### config.mk
export PLATFORM = ihp-sg13g2
export DESIGN_NAME = my_register_universal_flat
export DESIGN_NICKNAME = d
export VERILOG_FILES = /design/src/rtl/my_register_universal_if.sv /design/src/rtl/my_register_universal.sv /design/src/flat_wrapper.sv
export SDC_FILE = /design/constraint.sdc
export NUM_CORES = 1
export LEC_CHECK = 0
export BUFFER_PORTS_ARGS = -buffer_cell sg13g2_buf_2
export CORE_MARGIN = 25
export CORE_UTILIZATION = 50
export CTS_BUF_LIST = sg13g2_buf_8
export DETAILED_ROUTE_END_ITERATION = 7
export PLACE_DENSITY_LB_ADDON = 0.1
export SYNTH_ARGS = -nofsm -noshare
export SYNTH_HDL_FRONTEND = slang
export SYNTH_SLANG_ARGS = --single-unit
### constraint.sdc
create_clock -name clk -period 2 [get_ports clk]
set_input_delay 0.2 -clock clk [delete_from_list [all_inputs] [get_ports clk]]
set_output_delay 0.2 -clock clk [all_outputs]
set_load 0.02 [all_outputs]
### src/rtl/my_register_universal_if.sv
// my_register_universal_if: control, data and status bundle
// for the universal counter/shift register.
interface my_register_universal_if #(
    parameter int WIDTH = 8
);
    logic             ctrl_clr;
    logic             ctrl_load;
    logic             ctrl_shl;
    logic             ctrl_shr;
    logic             ctrl_incr;
    logic             ctrl_decr;
    logic             ctrl_clr_flags;
    logic             serial_in;
    logic [WIDTH-1:0] data_input;
    logic [WIDTH-1:0] data_output;
    logic             serial_out;
    logic             flag_zero;
    logic             flag_limit;
    logic             flag_event;
    logic             flag_overflow_sticky;

    modport master (
        output ctrl_clr, ctrl_load, ctrl_shl, ctrl_shr,
        output ctrl_incr, ctrl_decr, ctrl_clr_flags,
        output serial_in, data_input,
        input  data_output, serial_out, flag_zero,
        input  flag_limit, flag_event, flag_overflow_sticky
    );

    modport slave (
        input  ctrl_clr, ctrl_load, ctrl_shl, ctrl_shr,
        input  ctrl_incr, ctrl_decr, ctrl_clr_flags,
        input  serial_in, data_input,
        output data_output, serial_out, flag_zero,
        output flag_limit, flag_event, flag_overflow_sticky
    );
endinterface

### src/rtl/my_register_universal.sv
// my_register_universal: load / shift / up-down modulo counter
// with wrap or saturate mode and registered status flags.
module my_register_universal #(
    parameter int WIDTH    = 8,
    parameter int STEP     = 1,
    parameter int LIMIT    = (1 << WIDTH) - 1,
    parameter int SATURATE = 0
) (
    input logic                  clk,
    input logic                  asynch_nreset,
    my_register_universal_if.slave bus
);
    localparam logic [WIDTH-1:0] LIM_W  = WIDTH'(LIMIT);
    localparam logic [WIDTH-1:0] STEP_W = WIDTH'(STEP);
    localparam logic             LIM_Z  = (LIMIT == 0);
    localparam logic             SAT    = (SATURATE != 0);

    logic [WIDTH-1:0] data;
    logic             sout;
    logic             sticky;

    logic [WIDTH-1:0] data_nxt;
    logic             sout_nxt;
    logic             event_nxt;
    logic             sticky_nxt;
    logic [WIDTH:0]   sum;

    assign sum = {1'b0, data} + {1'b0, STEP_W};

    // Next-state selection: clear > load > shift > count > hold.
    always_comb begin
        data_nxt  = data;
        sout_nxt  = sout;
        event_nxt = 1'b0;
        if (bus.ctrl_clr) begin
            data_nxt = '0;
        end else if (bus.ctrl_load) begin
            data_nxt = bus.data_input;
        end else if (bus.ctrl_shl ^ bus.ctrl_shr) begin
            if (bus.ctrl_shl) begin
                data_nxt = {data[WIDTH-2:0], bus.serial_in};
                sout_nxt = data[WIDTH-1];
            end else begin
                data_nxt = {bus.serial_in, data[WIDTH-1:1]};
                sout_nxt = data[0];
            end
        end else if (bus.ctrl_incr ^ bus.ctrl_decr) begin
            if (bus.ctrl_incr) begin
                if (sum <= {1'b0, LIM_W} && data <= LIM_W) begin
                    data_nxt = sum[WIDTH-1:0];
                end else begin
                    event_nxt = 1'b1;
                    data_nxt  = SAT ? LIM_W : '0;
                end
            end else begin
                // A value loaded above the range snaps back to LIMIT.
                if (data > LIM_W) begin
                    data_nxt = LIM_W;
                end else if (data >= STEP_W) begin
                    data_nxt = data - STEP_W;
                end else begin
                    event_nxt = 1'b1;
                    data_nxt  = SAT ? '0 : LIM_W;
                end
            end
        end
        sticky_nxt = event_nxt | (sticky & ~bus.ctrl_clr_flags);
    end

    // State and flags register; flags derive from next-state data.
    always_ff @(posedge clk or negedge asynch_nreset) begin
        if (!asynch_nreset) begin
            data           <= '0;
            sout           <= 1'b0;
            sticky         <= 1'b0;
            bus.flag_zero  <= 1'b1;
            bus.flag_limit <= LIM_Z;
            bus.flag_event <= 1'b0;
        end else begin
            data           <= data_nxt;
            sout           <= sout_nxt;
            sticky         <= sticky_nxt;
            bus.flag_zero  <= (data_nxt == '0);
            bus.flag_limit <= (data_nxt == LIM_W);
            bus.flag_event <= event_nxt;
        end
    end

    assign bus.data_output          = data;
    assign bus.serial_out           = sout;
    assign bus.flag_overflow_sticky = sticky;
endmodule

### src/flat_wrapper.sv
// flat-port wrapper written by rule: the top's interface ports become plain ports
module my_register_universal_flat 
#(
    parameter int WIDTH    = 8,
    parameter int STEP     = 1,
    parameter int LIMIT    = (1 << WIDTH) - 1,
    parameter int SATURATE = 0
)
  (clk, asynch_nreset, bus_ctrl_clr, bus_ctrl_load, bus_ctrl_shl, bus_ctrl_shr, bus_ctrl_incr, bus_ctrl_decr, bus_ctrl_clr_flags, bus_serial_in, bus_data_input, bus_data_output, bus_serial_out, bus_flag_zero, bus_flag_limit, bus_flag_event, bus_flag_overflow_sticky);
  my_register_universal_if #(.WIDTH(WIDTH)) bus_i ();
  input logic clk;
  input logic asynch_nreset;
  input wire logic [$bits(bus_i.ctrl_clr)-1:0] bus_ctrl_clr;
  input wire logic [$bits(bus_i.ctrl_load)-1:0] bus_ctrl_load;
  input wire logic [$bits(bus_i.ctrl_shl)-1:0] bus_ctrl_shl;
  input wire logic [$bits(bus_i.ctrl_shr)-1:0] bus_ctrl_shr;
  input wire logic [$bits(bus_i.ctrl_incr)-1:0] bus_ctrl_incr;
  input wire logic [$bits(bus_i.ctrl_decr)-1:0] bus_ctrl_decr;
  input wire logic [$bits(bus_i.ctrl_clr_flags)-1:0] bus_ctrl_clr_flags;
  input wire logic [$bits(bus_i.serial_in)-1:0] bus_serial_in;
  input wire logic [$bits(bus_i.data_input)-1:0] bus_data_input;
  output wire logic [$bits(bus_i.data_output)-1:0] bus_data_output;
  output wire logic [$bits(bus_i.serial_out)-1:0] bus_serial_out;
  output wire logic [$bits(bus_i.flag_zero)-1:0] bus_flag_zero;
  output wire logic [$bits(bus_i.flag_limit)-1:0] bus_flag_limit;
  output wire logic [$bits(bus_i.flag_event)-1:0] bus_flag_event;
  output wire logic [$bits(bus_i.flag_overflow_sticky)-1:0] bus_flag_overflow_sticky;
  assign bus_i.ctrl_clr = bus_ctrl_clr;
  assign bus_i.ctrl_load = bus_ctrl_load;
  assign bus_i.ctrl_shl = bus_ctrl_shl;
  assign bus_i.ctrl_shr = bus_ctrl_shr;
  assign bus_i.ctrl_incr = bus_ctrl_incr;
  assign bus_i.ctrl_decr = bus_ctrl_decr;
  assign bus_i.ctrl_clr_flags = bus_ctrl_clr_flags;
  assign bus_i.serial_in = bus_serial_in;
  assign bus_i.data_input = bus_data_input;
  assign bus_data_output = bus_i.data_output;
  assign bus_serial_out = bus_i.serial_out;
  assign bus_flag_zero = bus_i.flag_zero;
  assign bus_flag_limit = bus_i.flag_limit;
  assign bus_flag_event = bus_i.flag_event;
  assign bus_flag_overflow_sticky = bus_i.flag_overflow_sticky;
  my_register_universal #(.WIDTH(WIDTH), .STEP(STEP), .LIMIT(LIMIT), .SATURATE(SATURATE)) u_core (.clk(clk), .asynch_nreset(asynch_nreset), .bus(bus_i));
endmodule
Word level (Yosys, flattened, before mapping) --
Cells that the tools add are included.
Cells by class: add/subtract/negate cells 2, equality and inequality tests 1, mux-type cells 16, reductions and logical operators 2, $lt $le $gt $ge 2, bitwise gates (word level) 7
Operators with widths (count):
- 8-bit two-way mux | 8
- 8-bit by 1-bit adder with 9-bit output (second input constant) | 1
- 9-bit by 8-bit less-or-equal comparator with 1-bit output (second input constant) | 1
- 8-bit == test (second input constant) | 1
- 8-bit by 1-bit >= comparator with 1-bit output (second input constant) | 1
- 8-bit logical NOT | 1
- 1-bit two-way mux | 8
- 8-bit by 1-bit subtractor with 8-bit output (second input constant) | 1
- 1-bit NOT | 3
- 3-bit AND reduction | 1
- 1-bit XOR | 2
- 1-bit bitwise AND | 1
- 1-bit OR | 1
Storage, ports and cells: output and inout port bits 13, word-level logic and storage cells 36, input port bits 18, bits in registers 13

Logic depth before layout (Yosys ltp) --
Gate-level depths: netlist of run 1.
word-level depth 9, gate-level depth with buffers 7

Least setup slack after synthesis of run 1 --
OpenSTA, ideal clock, no wires.
path type register to register, from register u_core.data[2] (netlist: u_core.bus.data_output[2]), to register u_core.bus.flag_zero (netlist name), buffers on the path 1, required time 1865 ps, stages on the path, launching flop included 8, slack 764 ps, data arrival time 1101 ps, period minus slack after synthesis 1236 ps, path through dfrbpq_1 buf_4 nand2_1 nor4_2 or4_1 nand3_1 a221oi_1 nand4_1
Between the ends: longest elaborated chain between the ends 9, elaborated cells between the ends (all ways) 13, those cells by class 2 x add/sub; 2 x order compare; 8 x mux; 1 x reduce/logical
Ends and longest elaborated chain:
- start: declaration | RTL line my_register_universal.sv:18 | logic [WIDTH-1:0] data;
- start signal: assignment | RTL line my_register_universal.sv:80 | data <= data_nxt;
- 8-bit by 1-bit adder with 9-bit output | RTL line my_register_universal.sv:28 | assign sum = {1'b0, data} + {1'b0, STEP_W};
- 9-bit by 8-bit less-or-equal comparator with 1-bit output | RTL line my_register_universal.sv:49 | if (sum <= {1'b0, LIM_W} && data <= LIM_W) begin
- 8-bit two-way mux | RTL line my_register_universal.sv:49
- 8-bit two-way mux | RTL line my_register_universal.sv:48 | if (bus.ctrl_incr) begin
- 8-bit two-way mux | RTL line my_register_universal.sv:47 | end else if (bus.ctrl_incr ^ bus.ctrl_decr) begin
- 8-bit two-way mux * | RTL line my_register_universal.sv:39 | end else if (bus.ctrl_shl ^ bus.ctrl_shr) begin
- 8-bit two-way mux * | RTL line my_register_universal.sv:37 | end else if (bus.ctrl_load) begin
- 8-bit two-way mux * | RTL line my_register_universal.sv:35 | if (bus.ctrl_clr) begin
- 8-bit logical NOT * | RTL line my_register_universal.sv:83 | bus.flag_zero <= (data_nxt == '0);
Mark *: on every way between the ends. The rest lies on a longest branch, timed or not. A chain may end at the register's enable or synchronous reset.

Worst setup path after layout of run 1 --
from register u_core.data[3] (netlist: u_core.bus.data_output[3]), to register u_core.bus.flag_zero (netlist name)
Between the ends: longest elaborated chain between the ends 9, elaborated cells between the ends (all ways) 13, those cells by class 2 x add/sub; 2 x order compare; 8 x mux; 1 x reduce/logical
Ends and longest elaborated chain (RTL line):
- 8-bit by 1-bit adder with 9-bit output | my_register_universal.sv:28
- 9-bit by 8-bit less-or-equal comparator with 1-bit output | my_register_universal.sv:49
- 8-bit two-way mux | my_register_universal.sv:49
- 8-bit two-way mux | my_register_universal.sv:48
- 8-bit two-way mux | my_register_universal.sv:47
- 8-bit two-way mux * | my_register_universal.sv:39
- 8-bit two-way mux * | my_register_universal.sv:37
- 8-bit two-way mux * | my_register_universal.sv:35
- 8-bit logical NOT * | my_register_universal.sv:83
Marks and branches as above.

==> qor.csv, run 1 <==
metric,value,unit
Routed WL,4620,µm
max-fanout violation count,0,
Period minus WS final,1.42,ns
Die X-Extent,112,µm
Max Root-Sink Buffers,2,
status,"complete, no violations",
CP startpoint kind,flop,
type of the tightest min-delay check,in2async,
port bufs,30,
initial antenna violation count,0,
GR Util All Layers,5.40,%
"commonest non-fill, non-tap cell in the layout",buf_2,
final setup TNS,0,ns
sequential share of power,55.0,%
core area,3720,µm²
postcts setup bufs,0,
cell area after layout,2310,µm²
layout net count,200,
multiplexer share of the synthesized area,2.91,%
"Clk Latency, worst-skew pair",0.13,ns
Hold Fails Final Rpt,0,
hold_buf cts,0,
die area,12600,µm²
Max-Slew Margin vs Limit,89.8,%
Num Clock Sinks,13,
XOR/XNOR Fraction of Synth Area,0.751,%
setup violators final,0,
IO Pins,31,
DP HPWL,3810,µm
total CTS buffers,3,
post-synthesis compound-gate area fraction,15.0,%
"top cells by area, synth","dfrbpq_1 (33%), a221oi_1 (6.8%), nand3_1 (4.7%), nor4_1 (4.5%), nor3_1 (4.2%)",
Int Pwr,0.546,mW
combinational power share,20.7,%
max-slew violation count,0,
Antenna diodes,0,
global-route wire length before repair,7630,µm
data arrival time of the worst path,1.40,ns
simple-gate share of the synthesized area,41.7,%
PwrDens,306,nW/µm²
#FFs+latches synth,13,
Syn Area/Cell,13.7,µm²
most frequent cells in the layout,"buf_2 (30), inv_1 (13), buf_1 (13), dfrbpq_1 (13), nand3_1 (10)",
leading area contributor after synthesis,dfrbpq_1,
CP Capture Type,flop,
Tcrit/Tclk final,70.8,%
largest family of logic cells by synthesized area,simple AND/OR/NAND/NOR gates,
initial drt markers,144,
leakage power,92.7,nW
warnings from Yosys,1,
DP Area,2240,µm²
P&R area growth vs syn,19.6,%
CP Class,reg2reg,
clock share of power,24.2,%
TritonRoute pass-1 iters,4,
Post-DRT Antenna Nets,0,
switching part of the total,22.9,%
Post-Place Setup Slack,0.494,ns
Mapped Area,1930,µm²
Yosys top cell area share,33.0,%
site row count,16,
largest net degree at the start of global routing,9,
CP required,1.99,ns
number of global-route vias before repair,1224,
Die H,112,µm
Switch Pwr,0.162,mW
CTS resizes,0,
RSZ-0062 raised after global routing,no,
max cap viols,0,
syn nets,159,
DR WL/cell,25.5,µm
DRC Markers,0,
n_taps,0,
vias,1221,
crit path max fanout,7,
Yosys cell types,30,
Cells after Synth,141,
Worst Max-Slew Pin Slew,0.257,ns
post-synthesis sequential area ratio,33.0,%
vias per cell,6.75,
global route overflow,0,
maximum clock frequency,706,MHz
Final GP Congestion,0.493,
CTS tree,built,
Starting Density,52.0,%
Filler cells,239,
CTS root buffer,buf_8,
final worst slack,0.584,ns
final setup skew,0.000752,ns
Max rail drop VDD,3230,µV
"Reg clk slew, reported paths",0.03,ns
H-tree Lvls,1,
fraction of layout cells with a size suffix above 1,22.1,%
power by group through the flow:
stage / sequential (mW) / clock [mW] / combinational, mW
after global routing: 0.392 / 0.187 / 0.163
after floorplan: 0.396 / 0 / 0.0849
final: 0.390 / 0.172 / 0.147
after global placement: 0.393 / 0 / 0.143
after CTS: 0.390 / 0.176 / 0.146
after detailed placement: 0.392 / 0 / 0.145
final timing paths:
path                                                            from  slack (ns)                                   endpoint  depth (start not counted)
setup / recovery                 u_core.bus.data_output[3]$_DFF_PN0_        0.58             u_core.bus.flag_zero$_DFF_PN1_                          7
hold / removal                                         asynch_nreset        0.29        u_core.bus.data_output[5]$_DFF_PN0_                          1
setup reg to reg                 u_core.bus.data_output[3]$_DFF_PN0_        0.58             u_core.bus.flag_zero$_DFF_PN1_                          7
hold reg to reg            u_core.bus.flag_overflow_sticky$_DFF_PN0_        0.31  u_core.bus.flag_overflow_sticky$_DFF_PN0_                          2
max in group asynchronous                              asynch_nreset        1.42        u_core.bus.data_output[2]$_DFF_PN0_                          2
min in group clk                                  bus_ctrl_clr_flags        0.29  u_core.bus.flag_overflow_sticky$_DFF_PN0_                          3
area by class of cell:
class,count,area (µm²),area share (%)
clock buffers,3,70.8,3.06
clock inverters,1,5.44,0.235
inverters,12,65.3,2.83
multi-input cells,109,1170,50.5
flip-flops and latches,13,637,27.6
repair buffers,43,367,15.9
critical path, cell delays in order, from the launching register on:
cell and delay, ns:
dfrbpq_1 0.24, buf_1 0.14, nand2_1 0.11, nor4_2 0.20, or4_1 0.13, nand3_1 0.12, a221oi_1 0.19, nand4_1 0.15
metal layers:
layer / wire (µm) / up-vias / GRT usage [%]
Metal5: 0 / - / 0
Metal3: 2040 / 37 / 8.26
Metal1: - / 610 / -
Metal2: 2460 / 574 / 14.0
Metal4: 116 / 0 / 0
through the flow:
stage | util (%) | hold WS [ns] | cells | total power, mW
finish | 62.2 | 0.286 | 181 | 0.708
global route | 62.2 | 0.285 | 181 | 0.743
CTS | 62.2 | 0.283 | 181 | 0.712
detailed placement | 60.2 | 0.310 | 177 | 0.538
global placement | 60.2 | 0.285 | 177 | 0.536
floorplan | - | 0.297 | 141 | 0.481
flip-flops by register name (all words and copies together) (netlist names):
| name | count |
|---|---|
| u_core.bus.data_output | 8 |
| u_core.bus.flag_event | 1 |
| u_core.bus.flag_limit | 1 |
| u_core.bus.flag_overflow_sticky | 1 |
| u_core.bus.flag_zero | 1 |
| u_core.bus.serial_out | 1 |
synthesized netlist by cell type, drive strengths merged:
cell type,number
dfrbpq,13
inv,12
nand3,10
a221oi,9
nor2b,9
nor3,9
nor4,9
a21oi,8
buf,7
nand2b,7
o21ai,6
and2,5
nor2,5
or2,5
nand2,4
nand4,4
or3,4
a22oi,3
and4,3
mux2,3
and3,2
or4,2
nand3b,1
xor2,1
cell families (layout without fill, tap and decap cells):
logic type / Yosys count / in the layout
flops: 13 / 13
xor+xnor: 1 / 1
compound gates: 26 / 26
simple gates: 79 / 79
mux: 3 / 3
buf+inv: 19 / 59
Note: power is estimated with default switching activity, not from simulation.
==> inputs of run 2 (changes only) <==
- ABC_AREA: default -> 1
- CORE_AREA: default -> 25 25 88 91
- CORE_MARGIN: 25 -> default
- CORE_UTILIZATION: 50 -> default
- DIE_AREA: default -> 0 0 113 116
- clock period: 2 -> 1.35 ns (I/O delays scaled with it)
==> run 2 against run 1 <==
Effect of this change:
- maximum frequency up 17%
- first-iteration DRC count down 50%
- wire length down 9.3%
- cell area down 1.9%
- critical endpoint is now u_core.bus.flag_limit$_DFF_PN0_
- largest cell class unchanged
- largest power group unchanged
==> qor.csv, run 2 <==
metric,value,unit
status,"complete, no violations",
Int Pwr,0.799,mW
DR top layer,Metal4,
Die H,116,µm
final setup skew,0.000693,ns
most common flop cell mapped by yosys,dfrbpq_1,
RSZ-0062 raised after global routing,no,
sequential share of power,55.5,%
Worst setup startpoint,u_core.bus.data_output[3]$_DFF_PN0_,
combinational power share,19.2,%
Post-synth top cells,"nand2_1 (33), inv_1 (22), nand3_1 (16), dfrbpq_1 (13)",
Num Clock Sinks,13,
Die X-Extent,113,µm
worst r2r path cells,11,
die area,13100,µm²
leading area contributor after synthesis,dfrbpq_1,
syn nets,170,
initial drt markers,72,
WL Metal3,1680,µm
max cap viols,0,
setup violators final,0,
Register Area,640,µm²
fraction of layout cells with a size suffix above 1,32.5,%
DP HPWL,3500,µm
warnings from Yosys,1,
CP Class,reg2reg,
"top cells by area, synth","dfrbpq_1 (34%), nand2_1 (13%), nand3_1 (7.7%), inv_1 (6.4%), a221oi_1 (5.4%)",
max-fanout violation count,0,
most frequent cells in the layout,"nand2_1 (33), buf_2 (30), inv_1 (23)",
total CTS buffers,3,
Metal4 WL,109,µm
Routed WL,4190,µm
Hold Fails Final Rpt,0,
vias per cell,5.60,
Max-Slew Margin vs Limit,89.1,%
CTS root buffer,buf_8,
TritonRoute pass-1 iters,4,
Max rail drop VDD,10100,µV
Period minus WS final,1.21,ns
Starting Density,46.9,%
#FFs+latches synth,13,
Filler cells,249,
Tcrit/Tclk final,89.7,%
H-tree Lvls,1,
DP Area,2190,µm²
"commonest non-fill, non-tap cell in the layout",nand2_1,
Final GP Congestion,0.484,
n_taps,0,
P&R area growth vs syn,20.5,%
max reg flops,8,
"Reg clk slew, reported paths",0.03,ns
hold_ws,0.195,ns
switching part of the total,23.1,%
Switch Pwr,0.240,mW
leakage power,117,nW
CP startpoint kind,flop,
Max Root-Sink Buffers,2,
global route overflow,0,
max-slew violation count,0,
Post-DRT Antenna Nets,0,
post-synthesis sequential area ratio,33.8,%
layout net count,210,
maximum clock frequency,826,MHz
port bufs,30,
postcts setup bufs,0,
Multi-input gate area,1090,µm²
vias,1070,
global-route wire length before repair,6520,µm
DR WL/cell,21.9,µm
Yosys top cell area share,33.8,%
clock share of power,25.3,%
Mapped Area,1880,µm²
reg-to-reg critical path startpoint,u_core.bus.data_output[3]$_DFF_PN0_,
IO Pins,31,
initial antenna violation count,0,
PwrDens,458,nW/µm²
DRC Markers,0,
Yosys cell types,23,
Cells after Synth,152,
CP Capture Type,flop,
cell area after layout,2270,µm²
CP required,1.36,ns
"Clk Latency, worst-skew pair",0.13,ns
Syn Area/Cell,12.4,µm²
data arrival time of the worst path,1.22,ns
site row count,17,
GR Util All Layers,4.40,%
core area,4010,µm²
hold_buf cts,0,
CTS tree,built,
DRT Metal2 WL,2390,µm
crit path max fanout,8,
worst hold start,bus_ctrl_clr_flags,
Hold Crit Depth,3,
largest net degree at the start of global routing,9,
Antenna diodes,0,
final setup TNS,0,ns
number of global-route vias before repair,1094,
most common cell in the netlist,nand2_1,
type of the tightest min-delay check,in2reg,
Worst Max-Slew Pin Slew,0.273,ns
run 2: cell types whose count changed after synthesis, moves of 6 or more:
cell	previous run	this run
nand3_1	10	16
inv_1	12	22
nor3_1	9	2
nand2_1	4	33
nor2_2	1	8
nand2_2	0	9
nor4_1	8	0
run 2: worst paths after layout:
kind | end | slack, ns
min reg2reg | u_core.bus.flag_overflow_sticky$_DFF_PN0_ | 0.29
min in group asynchronous | u_core.bus.serial_out$_DFFE_PN0P_ | 0.25
max | u_core.bus.flag_limit$_DFF_PN0_ | 0.14
min | u_core.bus.flag_overflow_sticky$_DFF_PN0_ | 0.20
max reg2reg | u_core.bus.flag_limit$_DFF_PN0_ | 0.14
max in group asynchronous | u_core.bus.flag_overflow_sticky$_DFF_PN0_ | 0.82
run 2: final cells by class:
| class | instances | area share, % |
|---|---|---|
| multi-input combinational | 113 | 48.1 |
| inverter | 25 | 6.40 |
| clock inverter | 1 | 0.240 |
| clock buffer | 3 | 3.12 |
| timing repair buffer | 36 | 13.9 |
| sequential | 13 | 28.2 |
run 2: cell families (layout without fill, tap and decap cells):
| kind of cell | after synthesis | after routing | synth area share, % |
|---|---|---|---|
| DFF | 13 | 13 | 33.8 |
| xor gates and xnor gates | 3 | 3 | 2.31 |
| AOI/OAI and AO/OA | 23 | 23 | 14.3 |
| and+or+nand+nor | 86 | 86 | 40.4 |
| muxes | 1 | 1 | 0.964 |
| buffers and inverters | 26 | 65 | 8.20 |
run 2: critical path: stages (launching register included):
cell and delay (ns):
dfrbpq_1 0.24, nor2_1 0.11, nand2_2 0.08, nor2_2 0.10
nand3_1 0.12, nand3_1 0.08, nand2_2 0.09, nand2_2 0.04
nand2b_2 0.04, nor2_1 0.05, nand2_1 0.06, nor2_1 0.06
run 2: what timing repair did:
action                                 4_1_cts  5_1_grt
resized for setup                            0        2
setup endpoints to repair                    0        2
endpoints found under the hold margin        0        0
run 2: power by group through the flow:
stage / Combinational [mW] / Clock (mW) / Sequential [mW]
floorplan: 0.114 / 0 / 0.588
global placement: 0.199 / 0 / 0.578
detailed placement: 0.200 / 0 / 0.579
CTS: 0.202 / 0.264 / 0.575
global route: 0.222 / 0.276 / 0.579
finish: 0.200 / 0.263 / 0.577
run 2: metal layers:
layer | GRT usage (%) | vias up
Metal1 | - | 589
Metal2 | 11.8 | 456
Metal3 | 6.24 | 25
Metal4 | 0.105 | 0
Metal5 | 0 | -
run 2: through the flow:
stage	power, mW	std cells	util (%)	setup WS [ns]
CTS	1.04	191	56.5	0.107
finish	1.04	191	56.6	0.139
floorplan	0.702	152	-	0.219
detailed placement	0.780	187	54.6	0.120
global route	1.08	191	56.6	0.0181
global placement	0.778	187	54.6	0.171
